**config.mk**
```make
export PLATFORM = ihp-sg13g2
export DESIGN_NAME = writeback_stage_inner_flat
export DESIGN_NICKNAME = d
export VERILOG_FILES = /design/src/rtl/writeback_stage_inner_if.sv /design/src/rtl/writeback_stage_inner.sv /design/src/flat_wrapper.sv
export SDC_FILE = /design/constraint.sdc
export NUM_CORES = 1
export LEC_CHECK = 0
export ABC_AREA = 1
export BUFFER_PORTS_ARGS = -buffer_cell sg13g2_buf_4
export CORE_AREA = 20 20 282 155
export CTS_CLUSTER_DIAMETER = 200
export DETAILED_ROUTE_END_ITERATION = 10
export DIE_AREA = 0 0 302 175
export PLACE_DENSITY = 0.95
export REMOVE_ABC_BUFFERS = 1
export SLEW_MARGIN = 10
export SYNTH_ARGS = -nofsm -noshare
export SYNTH_HDL_FRONTEND = slang
export SYNTH_SLANG_ARGS = --single-unit
export TNS_END_PERCENT = 30
```
**constraint.sdc**
```tcl
create_clock -name clk -period 3.5 [get_ports clk]
set_input_delay 0.175 -clock clk [delete_from_list [all_inputs] [get_ports clk]]
set_output_delay 0.175 -clock clk [all_outputs]
set_load 0.01 [all_outputs]
```
**src/rtl/writeback_stage_inner_if.sv**
```systemverilog
// Pipeline link between the memory stage (master) and the writeback stage (slave).
// Handshake: a transfer happens on a posedge when status_forwards_in[0] (valid) and
// status_backwards_out[0] (ready) are both 1; bit 1 of status_backwards_out flushes upstream.
interface writeback_stage_inner_if;
  logic [3:0]  status_forwards_in;
  logic [1:0]  status_backwards_out;
  logic [31:0] rd_data_in;
  logic [31:0] source_data_in;
  logic [64:0] instruction_in;
  logic [31:0] program_counter_in;
  logic [31:0] next_program_counter_in;

  modport master (
    output status_forwards_in,
    output rd_data_in,
    output source_data_in,
    output instruction_in,
    output program_counter_in,
    output next_program_counter_in,
    input  status_backwards_out
  );

  modport slave (
    input  status_forwards_in,
    input  rd_data_in,
    input  source_data_in,
    input  instruction_in,
    input  program_counter_in,
    input  next_program_counter_in,
    output status_backwards_out
  );
endinterface

```
**src/rtl/writeback_stage_inner.sv**
```systemverilog
// Final pipeline stage: load alignment, register-file write, forwarding,
// precise trap sequencing (mepc/mcause + redirect) and cycle/instret counters.
module writeback_stage_inner #(
  parameter logic [31:0] TRAP_VECTOR   = 32'h0000_0100,
  parameter int          COUNTER_WIDTH = 64
) (
  input  logic                     clk,
  input  logic                     rst,
  writeback_stage_inner_if.slave   pipe,
  output logic                     rf_we,
  output logic [4:0]               rf_rd_addr,
  output logic [31:0]              rf_rd_data,
  output logic [37:0]              forwarding_out,
  output logic [31:0]              jump_address_backwards_out,
  output logic [31:0]              mepc_out,
  output logic [1:0]               mcause_out,
  output logic [COUNTER_WIDTH-1:0] cycle_count_out,
  output logic [COUNTER_WIDTH-1:0] instret_count_out,
  output logic                     state_dbg
);

  typedef enum logic {
    IDLE = 1'b0,
    TRAP = 1'b1
  } state_t;

  localparam logic [COUNTER_WIDTH-1:0] CNT_ONE = {{(COUNTER_WIDTH-1){1'b0}}, 1'b1};

  state_t state;
  state_t state_next;

  logic        in_valid;
  logic        in_exception;
  logic [1:0]  in_cause;
  logic [4:0]  in_rd;
  logic        in_writes_rd;
  logic        in_is_load;
  logic [2:0]  in_funct3;
  logic [1:0]  in_offset;
  logic        ready;
  logic        accept;
  logic        retire;
  logic        take_trap;
  logic [7:0]  load_byte;
  logic [15:0] load_half;
  logic [31:0] wb_data;

  // Fields outside the decoded subset and the trace-only next PC are not consumed here.
  logic unused_inputs;
  assign unused_inputs = ^{pipe.instruction_in[64:10], pipe.next_program_counter_in,
                           pipe.source_data_in[31:2]};

  assign in_valid     = pipe.status_forwards_in[0];
  assign in_exception = pipe.status_forwards_in[1];
  assign in_cause     = pipe.status_forwards_in[3:2];
  assign in_rd        = pipe.instruction_in[4:0];
  assign in_writes_rd = pipe.instruction_in[5];
  assign in_is_load   = pipe.instruction_in[6];
  assign in_funct3    = pipe.instruction_in[9:7];
  assign in_offset    = pipe.source_data_in[1:0];

  assign ready     = (state == IDLE);
  assign accept    = in_valid && ready;
  assign retire    = accept && !in_exception;
  assign take_trap = accept && in_exception;

  // Load data extraction; misaligned accesses never reach this point.
  assign load_byte = pipe.rd_data_in[{in_offset, 3'b000} +: 8];
  assign load_half = pipe.rd_data_in[{in_offset[1], 4'b0000} +: 16];

  always_comb begin
    wb_data = pipe.rd_data_in;
    if (in_is_load) begin
      case (in_funct3)
        3'b000:  wb_data = {{24{load_byte[7]}}, load_byte};
        3'b100:  wb_data = {24'h0, load_byte};
        3'b001:  wb_data = {{16{load_half[15]}}, load_half};
        3'b101:  wb_data = {16'h0, load_half};
        default: wb_data = pipe.rd_data_in;
      endcase
    end
  end

  always_ff @(posedge clk) begin
    if (rst) begin
      state <= IDLE;
    end else begin
      state <= state_next;
    end
  end

  always_comb begin
    state_next                 = state;
    jump_address_backwards_out = 32'h0;
    pipe.status_backwards_out  = 2'b01;
    case (state)
      IDLE: begin
        if (take_trap) begin
          state_next = TRAP;
        end
      end
      TRAP: begin
        // Single redirect cycle; anything upstream presents now is being flushed.
        state_next                 = IDLE;
        jump_address_backwards_out = TRAP_VECTOR;
        pipe.status_backwards_out  = 2'b10;
      end
      default: state_next = IDLE;
    endcase
  end

  always_ff @(posedge clk) begin
    if (rst) begin
      rf_we      <= 1'b0;
      rf_rd_addr <= 5'h0;
      rf_rd_data <= 32'h0;
    end else if (retire) begin
      rf_we      <= in_writes_rd && (in_rd != 5'h0);
      rf_rd_addr <= in_rd;
      rf_rd_data <= wb_data;
    end else begin
      rf_we <= 1'b0;
    end
  end

  always_ff @(posedge clk) begin
    if (rst) begin
      mepc_out   <= 32'h0;
      mcause_out <= 2'b00;
    end else if (take_trap) begin
      mepc_out   <= pipe.program_counter_in;
      mcause_out <= in_cause;
    end
  end

  // Counters wrap naturally at 2^COUNTER_WIDTH.
  always_ff @(posedge clk) begin
    if (rst) begin
      cycle_count_out   <= '0;
      instret_count_out <= '0;
    end else begin
      cycle_count_out <= cycle_count_out + CNT_ONE;
      if (retire) begin
        instret_count_out <= instret_count_out + CNT_ONE;
      end
    end
  end

  assign forwarding_out = {rf_we, rf_rd_addr, rf_rd_data};
  assign state_dbg      = state;

endmodule

```
**src/flat_wrapper.sv**
```systemverilog
// flat-port wrapper written by rule: the top's interface ports become plain ports
module writeback_stage_inner_flat 
#(
  parameter logic [31:0] TRAP_VECTOR   = 32'h0000_0100,
  parameter int          COUNTER_WIDTH = 64
)
  (clk, rst, rf_we, rf_rd_addr, rf_rd_data, forwarding_out, jump_address_backwards_out, mepc_out, mcause_out, cycle_count_out, instret_count_out, state_dbg, pipe_status_forwards_in, pipe_rd_data_in, pipe_source_data_in, pipe_instruction_in, pipe_program_counter_in, pipe_next_program_counter_in, pipe_status_backwards_out);
  writeback_stage_inner_if pipe_i ();
  input  logic clk;
  input  logic rst;
  output logic rf_we;
  output logic [4:0] rf_rd_addr;
  output logic [31:0] rf_rd_data;
  output logic [37:0] forwarding_out;
  output logic [31:0] jump_address_backwards_out;
  output logic [31:0] mepc_out;
  output logic [1:0] mcause_out;
  output logic [COUNTER_WIDTH-1:0] cycle_count_out;
  output logic [COUNTER_WIDTH-1:0] instret_count_out;
  output logic state_dbg;
  input wire logic [$bits(pipe_i.status_forwards_in)-1:0] pipe_status_forwards_in;
  input wire logic [$bits(pipe_i.rd_data_in)-1:0] pipe_rd_data_in;
  input wire logic [$bits(pipe_i.source_data_in)-1:0] pipe_source_data_in;
  input wire logic [$bits(pipe_i.instruction_in)-1:0] pipe_instruction_in;
  input wire logic [$bits(pipe_i.program_counter_in)-1:0] pipe_program_counter_in;
  input wire logic [$bits(pipe_i.next_program_counter_in)-1:0] pipe_next_program_counter_in;
  output wire logic [$bits(pipe_i.status_backwards_out)-1:0] pipe_status_backwards_out;
  assign pipe_i.status_forwards_in = pipe_status_forwards_in;
  assign pipe_i.rd_data_in = pipe_rd_data_in;
  assign pipe_i.source_data_in = pipe_source_data_in;
  assign pipe_i.instruction_in = pipe_instruction_in;
  assign pipe_i.program_counter_in = pipe_program_counter_in;
  assign pipe_i.next_program_counter_in = pipe_next_program_counter_in;
  assign pipe_status_backwards_out = pipe_i.status_backwards_out;
  writeback_stage_inner #(.TRAP_VECTOR(TRAP_VECTOR), .COUNTER_WIDTH(COUNTER_WIDTH)) u_core (.clk(clk), .rst(rst), .pipe(pipe_i), .rf_we(rf_we), .rf_rd_addr(rf_rd_addr), .rf_rd_data(rf_rd_data), .forwarding_out(forwarding_out), .jump_address_backwards_out(jump_address_backwards_out), .mepc_out(mepc_out), .mcause_out(mcause_out), .cycle_count_out(cycle_count_out), .instret_count_out(instret_count_out), .state_dbg(state_dbg));
endmodule
```
# Word-level counts from Yosys, hierarchy flattened
# Cells that the tools add are included.
word_totals:
  ff_bits: 201
  inputBits: 199
  output_inout_bits: 273
  word_cells: 31
op_classes:
  addsub: 2
  eq_ne: 3
  n_shift: 2
  n_mux: 6
  bitwise: 2
  n_reduce_logical: 8
op_table:
  columns: ["operator", "n"]
  rows:
  - ["$add A64 B1 Y64 const B", 2]
  - ["$pmux W32 S4", 1]
  - ["$mux W32", 1]
  - ["$shiftx A32 B6 Y16", 1]
  - ["$shiftx A32 B6 Y8", 1]
  - ["$mux W9", 1]
  - ["$eq A3 B3 Y1 const B", 2]
  - ["$reduce_bool A5 Y1", 1]
  - ["$logic_and A1 B1 Y1", 4]
  - ["$eq A3 B1 Y1 const B", 1]
  - ["$logic_not A3 Y1", 1]
  - ["$mux W2", 1]
  - ["$not A1 Y1", 2]
  - ["$pmux W1 S2", 1]
  - ["$reduce_or A2 Y1", 1]
  - ["$logic_not A1 Y1", 1]
  - ["$mux W1", 1]

# Longest topological paths before layout
# Gate-level depths: netlist (run 1).
depth:
  depth_word: 5
  ltp_mapped: 16
  depth_no_buf: 15

# Worst setup path before layout (run 1)
# No wires, ideal clock.
synth_timing:
  path_kind: "reg2reg"
  from: "register u_core.cycle_count_out[0]"
  to: "register u_core.cycle_count_out[60]"
  setup_ns: 0.121
  arrival_ns: 1.947
  t_required_ns: 3.379
  slack_ns: 1.432
  stages_incl_launch_ff: 16
  n_path_buf: 2
  synth_period_minus_slack_ns: 2.068
  cell_sequence: "dfrbpq_1 nand2_2 nor3_2 nand4_1 nor3_2 nand4_1 nor3_2 nand3_1 buf_4 nor3_2 nand3_1 buf_4 nor3_2 nand2_2 nand2_1 nor2b_1"
synth_between:
  elab_chain_len: 1
synth_lines:
  columns: ["item", "line_no", "rtl"]
  rows:
  - ["start, declared", "writeback_stage_inner.sv:17", "output logic [COUNTER_WIDTH-1:0] cycle_count_out,"]
  - ["start signal, assigned", "writeback_stage_inner.sv:142", "cycle_count_out <= cycle_count_out + CNT_ONE;"]
  - ["$add A64 B1 Y64", "writeback_stage_inner.sv:142", null]
# Every way passes these cells.
# A chain may end at the register's enable or synchronous reset.

# Worst setup path in the final report (run 1)
# Same ends and word-level chain as after synthesis.

==> results.md, run 1 <==
* Status: complete, no violations
* Max incr delay on CP at 0.34 ns
* DP Cell Count at 1,752
* Max-fanout violation count at 0
* Die Width at 302 µm
* Worst path buffer plus inverter count at 0
* Netlist cell types at 26
* Multi-input logic area at 0.00660 mm²
* Total power at between 5 and 6 mW
* Post-cts gate resize count at 0
* Critical path fanouts, max at 7
* Largest family of logic cells by synthesized area: simple AND/OR/NAND/NOR gates
* Reg2reg path depth at 13
* CTS tree: built
* Fin util at 0.742
* Top cell type's share of synthesized area at 0.537
* Starting Density at 0.530
* Net Sw Frac at 0.165
* Core area at 0.0346 mm²
* Leakage power at 769 nW
* # port buffers at around 320
* RSZ-0062 raised after global routing: false
* Top post-synthesis cells by count: 201 x dfrbpq_1, 172 x inv_1, 163 x a21oi_1
* Fillcell total at 1,455
* R2R Setup Slk at a little under 0.7 ns
* Clock Skew at approximately 0.0056 ns
* CP required at 3.67 ns
* Vias/cell at about 5.6
* R2r endpoint: u_core.cycle_count_out[60]
* WL per Instance at 26.9 µm
* Detail Placement HPWL at between 30,000 and 40,000 µm
* YS warnings at 1
* CTS H-Tree Depth at 2
* Hold Path End: u_core.rf_we
* Main flop type after synthesis: dfrbpq_1
* Die area at 0.0529 mm²
* Count of nets after finishing at about 2,000
* Core Rows at 35
* Synth area leader: dfrbpq_1
* Antenna viol nets, final at 0
* Most frequent CP cell: nor3_2
* Clock buffer depth at 3
* DIE HEIGHT at about 180 µm
* Gpl congestion at 0.603
* Clock sinks at approximately 200
* Layout area overhead at 40.1%
* Cts bufs inserted at 31
* Largest cells by area after synthesis: dfrbpq_1 54%, a21oi_1 8.1%, o21ai_1 5.9%
* Count leader, synth: dfrbpq_1
* Share of layout cells above drive strength 1 at 0.207
* Final Slew Violations at 0
* Latest clock arrival within the worst-skew pair at about 0.3 ns
* Setup tns final at 0 ns
* Reg area at between 0.009 and 0.01 mm²
* Comb pwr share at 0.066
* Initial antenna violation count at 0
* Max Cap Violations at 0
* # Taps at 0
* Setup CP Type: reg2reg
* Final setup fails at 0
* # IOs at 472
* RR Startpoint: u_core.cycle_count_out[0]
* Via Count at approximately 10,000
* First-pass GRT wire length at 72,400 µm
* HP Start: pipe_instruction_in[5]
* Worst path top cell family by delay: simple AND/OR/NAND/NOR gates
* Worst-path cell chain: nand2_2 -> nor3_2 -> nand4_1 -> nor3_2 -> nand4_1 -> nor3_2 -> nand3_1 -> nor3_2 -> nand3_1 -> nor3_2 -> nand2_2 -> nand2_1 -> nor2b_1
* Reg power frac at 0.577
* Hold Crit Class: in2reg
* Worst setup SP type: flop
* Mapped Area at between 0.015 and 0.02 mm²
* Crit end category: flop
* Final count of hold timing violations at 0
* Post-synthesis sequential area ratio at 0.537
* Root buf cell: buf_8
* Switching power total at approximately 920 µW
* Final Non-Filler Cells at 1,787
* Min Tclk post-route at roughly 2.8 ns
* Clock slew seen by the registers of the worst setup and hold paths at 0.03 ns
* Hold Slack at between 0.04 and 0.05 ns
* Slowest stage cell, crit path: nand3_1
* Int Power at between 4 and 5 mW
* Max Fclk at between 0.3 and 0.4 GHz
* Total grt overflow at 0
* Post-CTS Hold Fix Bufs at 0
* #FFs+latches synth at around 200
* Worst vdd ir at between 2000 and 3000 µV
* Violation count after the first detailed-route iteration at 500
* Mux contribution to synthesized area at 0
* Compound-Gate Fraction of Synth Area at 0.144
* Post-CTS Setup Repair Bufs at 0
* Relative slew margins at 0.833
* DRT Pass-1 Iters at 5
* Mapped Cells at about 1,300
* Worst Max-Slew Pin Slew at 0.418 ns
* Power density over the cells at between 200 and 250 mW/mm²
* DRC at 0
* Worst Hold Depth at 3
* Vias in the first global route at between 9,000 and 10,000
* Largest net degree at the start of global routing at 9
* GRT Total Usage at 0.116
* Crit share post-route at 0.808
* Avg Cell Area, Syn at between 10 and 15 µm²
* DRT Wirelength at a little under 50,000 µm
* Simple-gate portion of the synthesized area at 0.216
* Clock power frac at 0.358
* Post-synthesis xor/xnor area fraction at 0
* CP arrival at roughly 3 ns
* ANT cells at 0
[cells by family after synthesis]
family | after synthesis
other | 2
DFF | 201
AOI/OAI and AO/OA | 289
buffers and inverters | 299
and+or+nand+nor | 466
[metrics by stage]
stage | cell area [µm²] | worst slack [ns]
5_1_grt | 25700 | 0.305
2_1_floorplan | 19100 | -0.759
3_3_place_gp | 24300 | 0.752
3_5_place_dp | 24300 | 0.638
4_1_cts | 25700 | 0.637
6_report | 25700 | 0.674
[per-layer routing]
layer | vias to the layer above | track usage | routed length (µm)
Metal3 | 329 | 0.175 | 19700
Metal2 | 4590 | 0.301 | 26500
Metal4 | 7 | 0.00243 | 1800
Metal5 | - | 0 | 74
Metal1 | 5034 | - | -
[layout by cell type (no fill, tap or decap), drive strengths merged, types with 38 or more instances in the layout]
master | Yosys | layout
a21oi | 163 | 163
nor3 | 108 | 108
dfrbpq | 201 | 201
nor2 | 134 | 134
inv | 172 | 173
nand2 | 102 | 102
o21ai | 120 | 120
buf | 127 | 426
tiehi | 1 | 201
nor2b | 38 | 38
[how the worst max path moves through the flow]
stage                                    from                            to  slack (ns)  cells after the start
floorplan                    u_core.state_dbg  u_core.instret_count_out[17]       -0.76                     10
global placement    u_core.cycle_count_out[0]    u_core.cycle_count_out[60]        0.75                     13
detailed placement  u_core.cycle_count_out[0]    u_core.cycle_count_out[60]        0.64                     13
CTS                 u_core.cycle_count_out[0]    u_core.cycle_count_out[60]        0.64                     13
global route        u_core.cycle_count_out[0]    u_core.cycle_count_out[60]        0.30                     13
finish              u_core.cycle_count_out[0]    u_core.cycle_count_out[60]        0.67                     13
[layout make-up]
type / count / share of cell area
timing repair buffer: 392 / 0.202
inverter: 172 / 0.0364
clock buffer: 34 / 0.0558
clock inverter: 1 / 0.000212
tie: 232 / 0.0655
multi-input combinational: 755 / 0.257
sequential: 201 / 0.383
[power groups by stage]
stage,clock [mW],combinational [mW],sequential (mW)
3_5_place_dp,0,0.351,3.24
2_1_floorplan,0,0.124,3.25
6_report,1.99,0.365,3.21
3_3_place_gp,0,0.343,3.23
5_1_grt,2.09,0.398,3.21
4_1_cts,2.01,0.356,3.21
[worst reg2reg max path, stage by stage (launching register included)]
cell and delay, ns:
dfrbpq_1 0.22, nand2_2 0.10, nor3_2 0.15, nand4_1 0.22, nor3_2 0.18, nand4_1 0.27, nor3_2 0.20, nand3_1 0.28
nor3_2 0.25, nand3_1 0.34, nor3_2 0.26, nand2_2 0.10, nand2_1 0.04, nor2b_1 0.09
[state kept, by name, summed over array words and instances (netlist names)]
| register | cells |
|---|---|
| u_core.cycle_count_out | 64 |
| u_core.instret_count_out | 64 |
| u_core.mcause_out | 2 |
| u_core.mepc_out | 32 |
| u_core.rf_rd_addr | 5 |
| u_core.rf_rd_data | 32 |
| u_core.rf_we | 1 |
| u_core.state_dbg | 1 |
(Power assumes the default switching activity.)
==> run 2, diff against run 1 <==
Settings changed: CORE_AREA 20 20 282 155 to 20 20 307 167, DIE_AREA 0 0 302 175 to 0 0 327 187, PLACE_DENSITY 0.95 to 0.87.
Clock period 3.5 ns to 2.31 ns, I/O delays scaled along.
==> results.md, run 2 (synthesis results as in run 1) <==
* Die Width at 327 µm (+8.3%)
* RSZ-0062 raised after global routing: true
* Initial antenna violation count at 0 (unchanged)
* CP arrival at 2.32 ns (-0.68 ns)
* # Taps at 0 (unchanged)
* Gpl congestion at 0.598 (-0.81%)
* Comb pwr share at 0.065 (about the same)
* Biggest regs: u_core.cycle_count_out x64, u_core.instret_count_out x64
* Power density over the cells at 328 mW/mm² (+51%)
* Worst Max-Slew Pin Slew at 0.391 ns (-0.0265 ns)
* Total grt overflow at 0 (unchanged)
* Cts bufs inserted at 31 (unchanged)
* Clock buffer depth at 3 (unchanged)
* Core Rows at 38 (+8.6%)
* Worst vdd ir at 22,700 µV (+700%)
* Hold Crit Class: in2reg
* Failing checks: negative setup slack
* Leakage power at 1110 nW (+45%)
* Count of nets after finishing at 2,046 (+3.1%)
* Worst path top cell family by delay: buffers and inverters
* Die area at 0.0611 mm² (+16%)
* Via Count at 9,897 (-0.63%)
* Share of layout cells above drive strength 1 at 0.218 (+0.0114)
* Root buf cell: buf_16
* Crit end category: output pin
* Worst path buffer plus inverter count at 26 (+26)
* Clock sinks at 201 (unchanged)
* Final Slew Violations at 0 (unchanged)
* Antenna viol nets, final at 0 (unchanged)
* Crit share post-route at 1.05
* Violation count after the first detailed-route iteration at 528 (+5.6%)
* ANT cells at 0 (unchanged)
* CTS tree: built
* DRC at 0 (unchanged)
* Core area at 0.0412 mm² (+19%)
* CTS H-Tree Depth at 2 (unchanged)
* Reg power frac at 0.563 (-0.014)
* Critical path fanouts, max at 3 (-4)
* Final count of hold timing violations at 0 (unchanged)
* Layout area overhead at 44.1%
* Min Tclk post-route at between 2 and 2.5 ns
* Max incr delay on CP at 0.20 ns (-0.14 ns)
* First-pass GRT wire length at 71,300 µm (-1.5%)
* Starting Density at 0.445 (-0.0843)
* Status: complete, but fails checks
* Most frequent CP cell: buf_1
* DRT Pass-1 Iters at 5 (unchanged)
* Latest clock arrival within the worst-skew pair at 0.25 ns (-0.05 ns)
* Setup tns final at -0.121 ns (-0.121 ns)
* WL per Instance at 26.7 µm (-1.0%)
* Clock slew seen by the registers of the worst setup and hold paths at 0.03 ns (about the same)
* Vias in the first global route at 9,977 (+1.2%)
* Max Fclk at between 0.4 and 0.5 GHz
* Max Cap Violations at 0 (unchanged)
* Detail Placement HPWL at 40,100 µm (+2.6%)
* # port buffers at 323 (unchanged)
* Net Sw Frac at 0.165 (about the same)
* Vias/cell at 5.35 (-4.0%)
* Commonest non-fill, non-tap cell in the layout: buf_4
* Switching power total at 1.43 mW (+56%)
* GRT Total Usage at 0.100 (-0.0164)
* DIE HEIGHT at 187 µm (+6.9%)
* Worst setup SP type: flop
* CP required at 2.19 ns (-1.48 ns)
* Relative slew margins at 0.844 (+0.0106)
* Setup CP Type: reg2out
* Clock power frac at 0.372 (+0.014)
* Hold Slack at 0.0305 ns (-0.0111 ns)
* DRT Wirelength at 49,300 µm (+2.4%)
* Max-fanout violation count at 0 (unchanged)
* # IOs at 472 (unchanged)
* Largest net degree at the start of global routing at 9 (unchanged)
* Clock Skew at 0.00802 ns (+0.00241 ns)
* Final setup fails at 1 (+1)
* Slowest stage cell, crit path: dfrbpq_2
* Commonest non-fill, non-tap cells in the layout: 325 x buf_4, 201 x tiehi, 198 x dfrbpq_1
* Worst setup margin at -0.121 ns (-0.795 ns)
* Int Power at 7.22 mW (+55%)
## run 2: cell count changes in the layout (fill, tap and decap cells not counted), sizes merged
cell	previous run	this run
dlygate4sd3	0	1
buf	426	487
## run 2: final timing paths
check	start	to	slack, ns	cells after the start
min	pipe_instruction_in[5]	u_core.rf_we	0.03	3
max reg2reg	u_core.cycle_count_out[0]	u_core.cycle_count_out[60]	0.04	16
max	u_core.cycle_count_out[0]	cycle_count_out[0]	-0.12	26
min reg2reg	u_core.mepc_out[16]	u_core.mepc_out[16]	0.29	2
## run 2: what timing repair did
item / CTS / global route
hold endpoints to repair: 2 / 0
resized for setup: 0 / 31
cloned: 0 / 0
pin swaps: 2 / 16
setup buffers: 2 / 45
hold buffers: 1 / 0
setup endpoints to repair: 14 / 44
## run 2: layer usage
| layer | vias up | wire length [µm] | GRT usage |
|---|---|---|---|
| Metal3 | 219 | 22200 | 0.167 |
| Metal1 | 5152 | - | - |
| Metal4 | 2 | 1150 | 0.00116 |
| Metal2 | 4524 | 25900 | 0.241 |
| Metal5 | - | 10 | 0 |
## run 2: cell type report
class                      instances  area (µm²)
multi-input combinational        755        6710
clock inverter                     1        5.44
tie                              232        1680
clock buffer                      34        1540
sequential                       201        9850
fill                            2061       14700
inverter                         172         940
timing repair buffer             454        5690
## run 2: through the flow
step / instance area (µm²) / power, mW / cells / worst slack [ns] / utilization
after floorplan: 19100 / 5.11 / 1360 / -1.95 / -
after global placement: 24400 / 5.43 / 1766 / 0.0119 / 0.592
after detailed placement: 24400 / 5.44 / 1766 / -0.0525 / 0.592
after CTS: 25900 / 8.65 / 1804 / -0.0108 / 0.630
after global routing: 26400 / 8.87 / 1849 / -0.275 / 0.642
final: 26400 / 8.66 / 1849 / -0.121 / 0.642
## run 2: power by group through the flow
stage / combinational, mW / clock (mW) / sequential [mW]
2_1_floorplan: 0.188 / 0 / 4.92
3_3_place_gp: 0.525 / 0 / 4.90
3_5_place_dp: 0.534 / 0 / 4.91
4_1_cts: 0.539 / 3.24 / 4.87
5_1_grt: 0.618 / 3.38 / 4.88
6_report: 0.564 / 3.22 / 4.87
## run 2: worst register-to-register path: stages, from the launching register on
cell and delay, ns:
dfrbpq_2 0.20, nand2_2 0.09, nor3_2 0.09, nand4_1 0.22, nor3_2 0.16, nand4_1 0.19
nor3_2 0.17, buf_8 0.11, nand3_1 0.08, buf_4 0.11, nor3_2 0.09, nand3_1 0.12
buf_4 0.12, nor3_2 0.18, nand2_2 0.11, nand2_2 0.04, nor2b_1 0.08
==> run 3, diff against run 2 <==
Settings changed: CORE_AREA 20 20 307 167 to 20 20 292 160, DIE_AREA 0 0 327 187 to 0 0 312 180, PLACE_DENSITY 0.87 to 0.91.
Clock period 2.31 ns to 2.7 ns, I/O delays scaled along.
==> results.md, run 3 (synthesis results as in run 1) <==
* Core Rows at 36 (-5.3%)
* Commonest non-fill, non-tap cell in the layout: buf_4
* Leakage power at 884 nW (-21%)
* Status: complete, no violations
* Vias/cell at 5.38 (+0.47%)
* Final setup fails at 0 (-1)
* Die Width at 312 µm (-4.6%)
* Die area at 0.0562 mm² (-8.2%)
* Commonest non-fill, non-tap cells in the layout: 324 x buf_4, 201 x dfrbpq_1, 201 x tiehi
* Core area at 0.0370 mm² (-10%)
* Latest clock arrival within the worst-skew pair at 0.30 ns (+0.05 ns)
* Int Power at 6.03 mW (-17%)
* Clock slew seen by the registers of the worst setup and hold paths at 0.03 ns (about the same)
* Worst Max-Slew Pin Slew at 0.512 ns (+0.121 ns)
* Relative slew margins at 0.796 (-0.0483)
* Reg power frac at 0.578 (+0.015)
* Power density over the cells at 278 mW/mm² (-15%)
* RSZ-0062 raised after global routing: false
* Clock Skew at 0.0143 ns (+0.00628 ns)
* DRT Pass-1 Iters at 5 (unchanged)
* Switching power total at 1.17 mW (-18%)
* Gpl congestion at 0.607 (+1.4%)
* Max Fclk at roughly 0.42 GHz
* Worst setup SP type: flop
* Crit share post-route at 0.877
* Critical path fanouts, max at 4 (+1)
* ANT cells at 0 (unchanged)
* Clock sinks at 201 (unchanged)
* Crit end category: flop
* Comb pwr share at 0.066 (about the same)
* First-pass GRT wire length at 70,900 µm (-0.61%)
* GRT Total Usage at 0.106 (+0.00586)
* Starting Density at 0.496 (+0.0505)
* Layout area overhead at 41.0%
* Max-fanout violation count at 0 (unchanged)
* DRT Wirelength at 46,800 µm (-5.0%)
* Min Tclk post-route at 2.37 ns
* Clock buffer depth at 3 (unchanged)
* Initial antenna violation count at 0 (unchanged)
* Detail Placement HPWL at 39,100 µm (-2.5%)
* Total power at 7.20 mW (-17%)
* Antenna viol nets, final at 0 (unchanged)
* Max Cap Violations at 0 (unchanged)
* Final Slew Violations at 0 (unchanged)
* Worst vdd ir at 4470 µV (-80%)
* CP required at 2.86 ns (+0.67 ns)
* Fillcell total at 1,764 (-14%)
* Cts bufs inserted at 31 (unchanged)
* Clock power frac at 0.356 (-0.016)
* # IOs at 472 (unchanged)
* Count of nets after finishing at 1,998 (-2.3%)
* Setup CP Type: reg2reg
* Biggest regs: u_core.cycle_count_out x64, u_core.instret_count_out x64
* DIE HEIGHT at 180 µm (-3.7%)
* # port buffers at 323 (unchanged)
* Violation count after the first detailed-route iteration at 566 (+7.2%)
* Via Count at 9,685 (-2.1%)
* Net Sw Frac at 0.162 (-0.00294)
* Worst setup margin at 0.331 ns (+0.452 ns)
* CP arrival at 2.53 ns (+0.21 ns)
* Largest net degree at the start of global routing at 9 (unchanged)
* Share of layout cells above drive strength 1 at 0.209 (-0.00917)
* CTS tree: built
* # Taps at 0 (unchanged)
* Setup tns final at 0 ns (+0.121 ns)
* Hold Crit Class: in2reg
* DRC at 0 (unchanged)
* CTS H-Tree Depth at 2 (unchanged)
* Final count of hold timing violations at 0 (unchanged)
* Root buf cell: buf_8
* Total grt overflow at 0 (unchanged)
* Vias in the first global route at 9,896 (-0.81%)
* WL per Instance at 26.0 µm (-2.5%)
* Setup WS pre-CTS at 0.210 ns (+0.262 ns)
-- run 3: cell count changes in the layout (fill, tap and decap cells not counted), moves of 4 or more --
cell,delta
buf_16,-5
buf_1,-50
nand2_2,-7
nand2_1,+7
buf_8,+4
-- run 3: power by group through the flow --
stage               Clock, mW  Sequential (mW)  Combinational [mW]
floorplan                   0             4.21               0.161
global placement            0             4.19               0.445
detailed placement          0             4.20               0.459
CTS                      2.60             4.16               0.465
global route             2.71             4.17               0.518
finish                   2.56             4.16               0.473
-- run 3: final timing paths --
| path | start | end | slack, ns | depth (start not counted) |
|---|---|---|---|---|
| max | u_core.cycle_count_out[0] | u_core.cycle_count_out[41] | 0.33 | 17 |
| min | pipe_instruction_in[4] | u_core.rf_rd_addr[4] | 0.03 | 3 |
| max reg2reg | u_core.cycle_count_out[0] | u_core.cycle_count_out[41] | 0.33 | 17 |
| min reg2reg | u_core.mepc_out[26] | u_core.mepc_out[26] | 0.29 | 2 |
-- run 3: metrics by stage --
step | cells | hold slack (ns) | cell area [µm²] | util
global placement | 1757 | 0.277 | 24300 | 0.657
CTS | 1796 | 0.00251 | 25800 | 0.698
finish | 1801 | 0.0310 | 25900 | 0.699
global route | 1801 | 0.00780 | 25900 | 0.699
floorplan | 1360 | 0.188 | 19100 | -
detailed placement | 1757 | 0.282 | 24300 | 0.657
-- run 3: layout make-up --
cell class	count	area, µm²	area share
Sequential cell	201	9850	0.381
Multi-Input combinational cell	755	6610	0.256
Timing Repair Buffer	406	5340	0.207
Tie cell	232	1680	0.0651
Clock buffer	34	1430	0.0554
Inverter	172	936	0.0362
Clock inverter	1	5.44	0.000211
-- run 3: metal layers --
metal	track usage	routed length [µm]	vias up
Metal5	0	21	-
Metal1	-	-	5052
Metal2	0.267	25400	4369
Metal3	0.163	19700	260
Metal4	0.00460	1660	4
-- run 3: critical path: stages, from the launching register on --
cell and delay (ns):
dfrbpq_1 0.22, nand2_2 0.09, nor3_2 0.14, nand4_1 0.15
buf_2 0.11, nor3_2 0.13, nand4_1 0.13, buf_2 0.12
nor3_2 0.13, nand3_1 0.17, buf_1 0.15, nor2b_2 0.08
nand2_1 0.09, nor2_2 0.09, nand2_1 0.09, nor2b_1 0.14
a21oi_1 0.09, nor3_1 0.08
-- run 3: repair_timing --
item	in CTS	in global routing
setup buffers	0	5
gates resized for setup	0	1
endpoints found under the setup margin	0	16
hold buffers	4	0
endpoints found under the hold margin	8	0
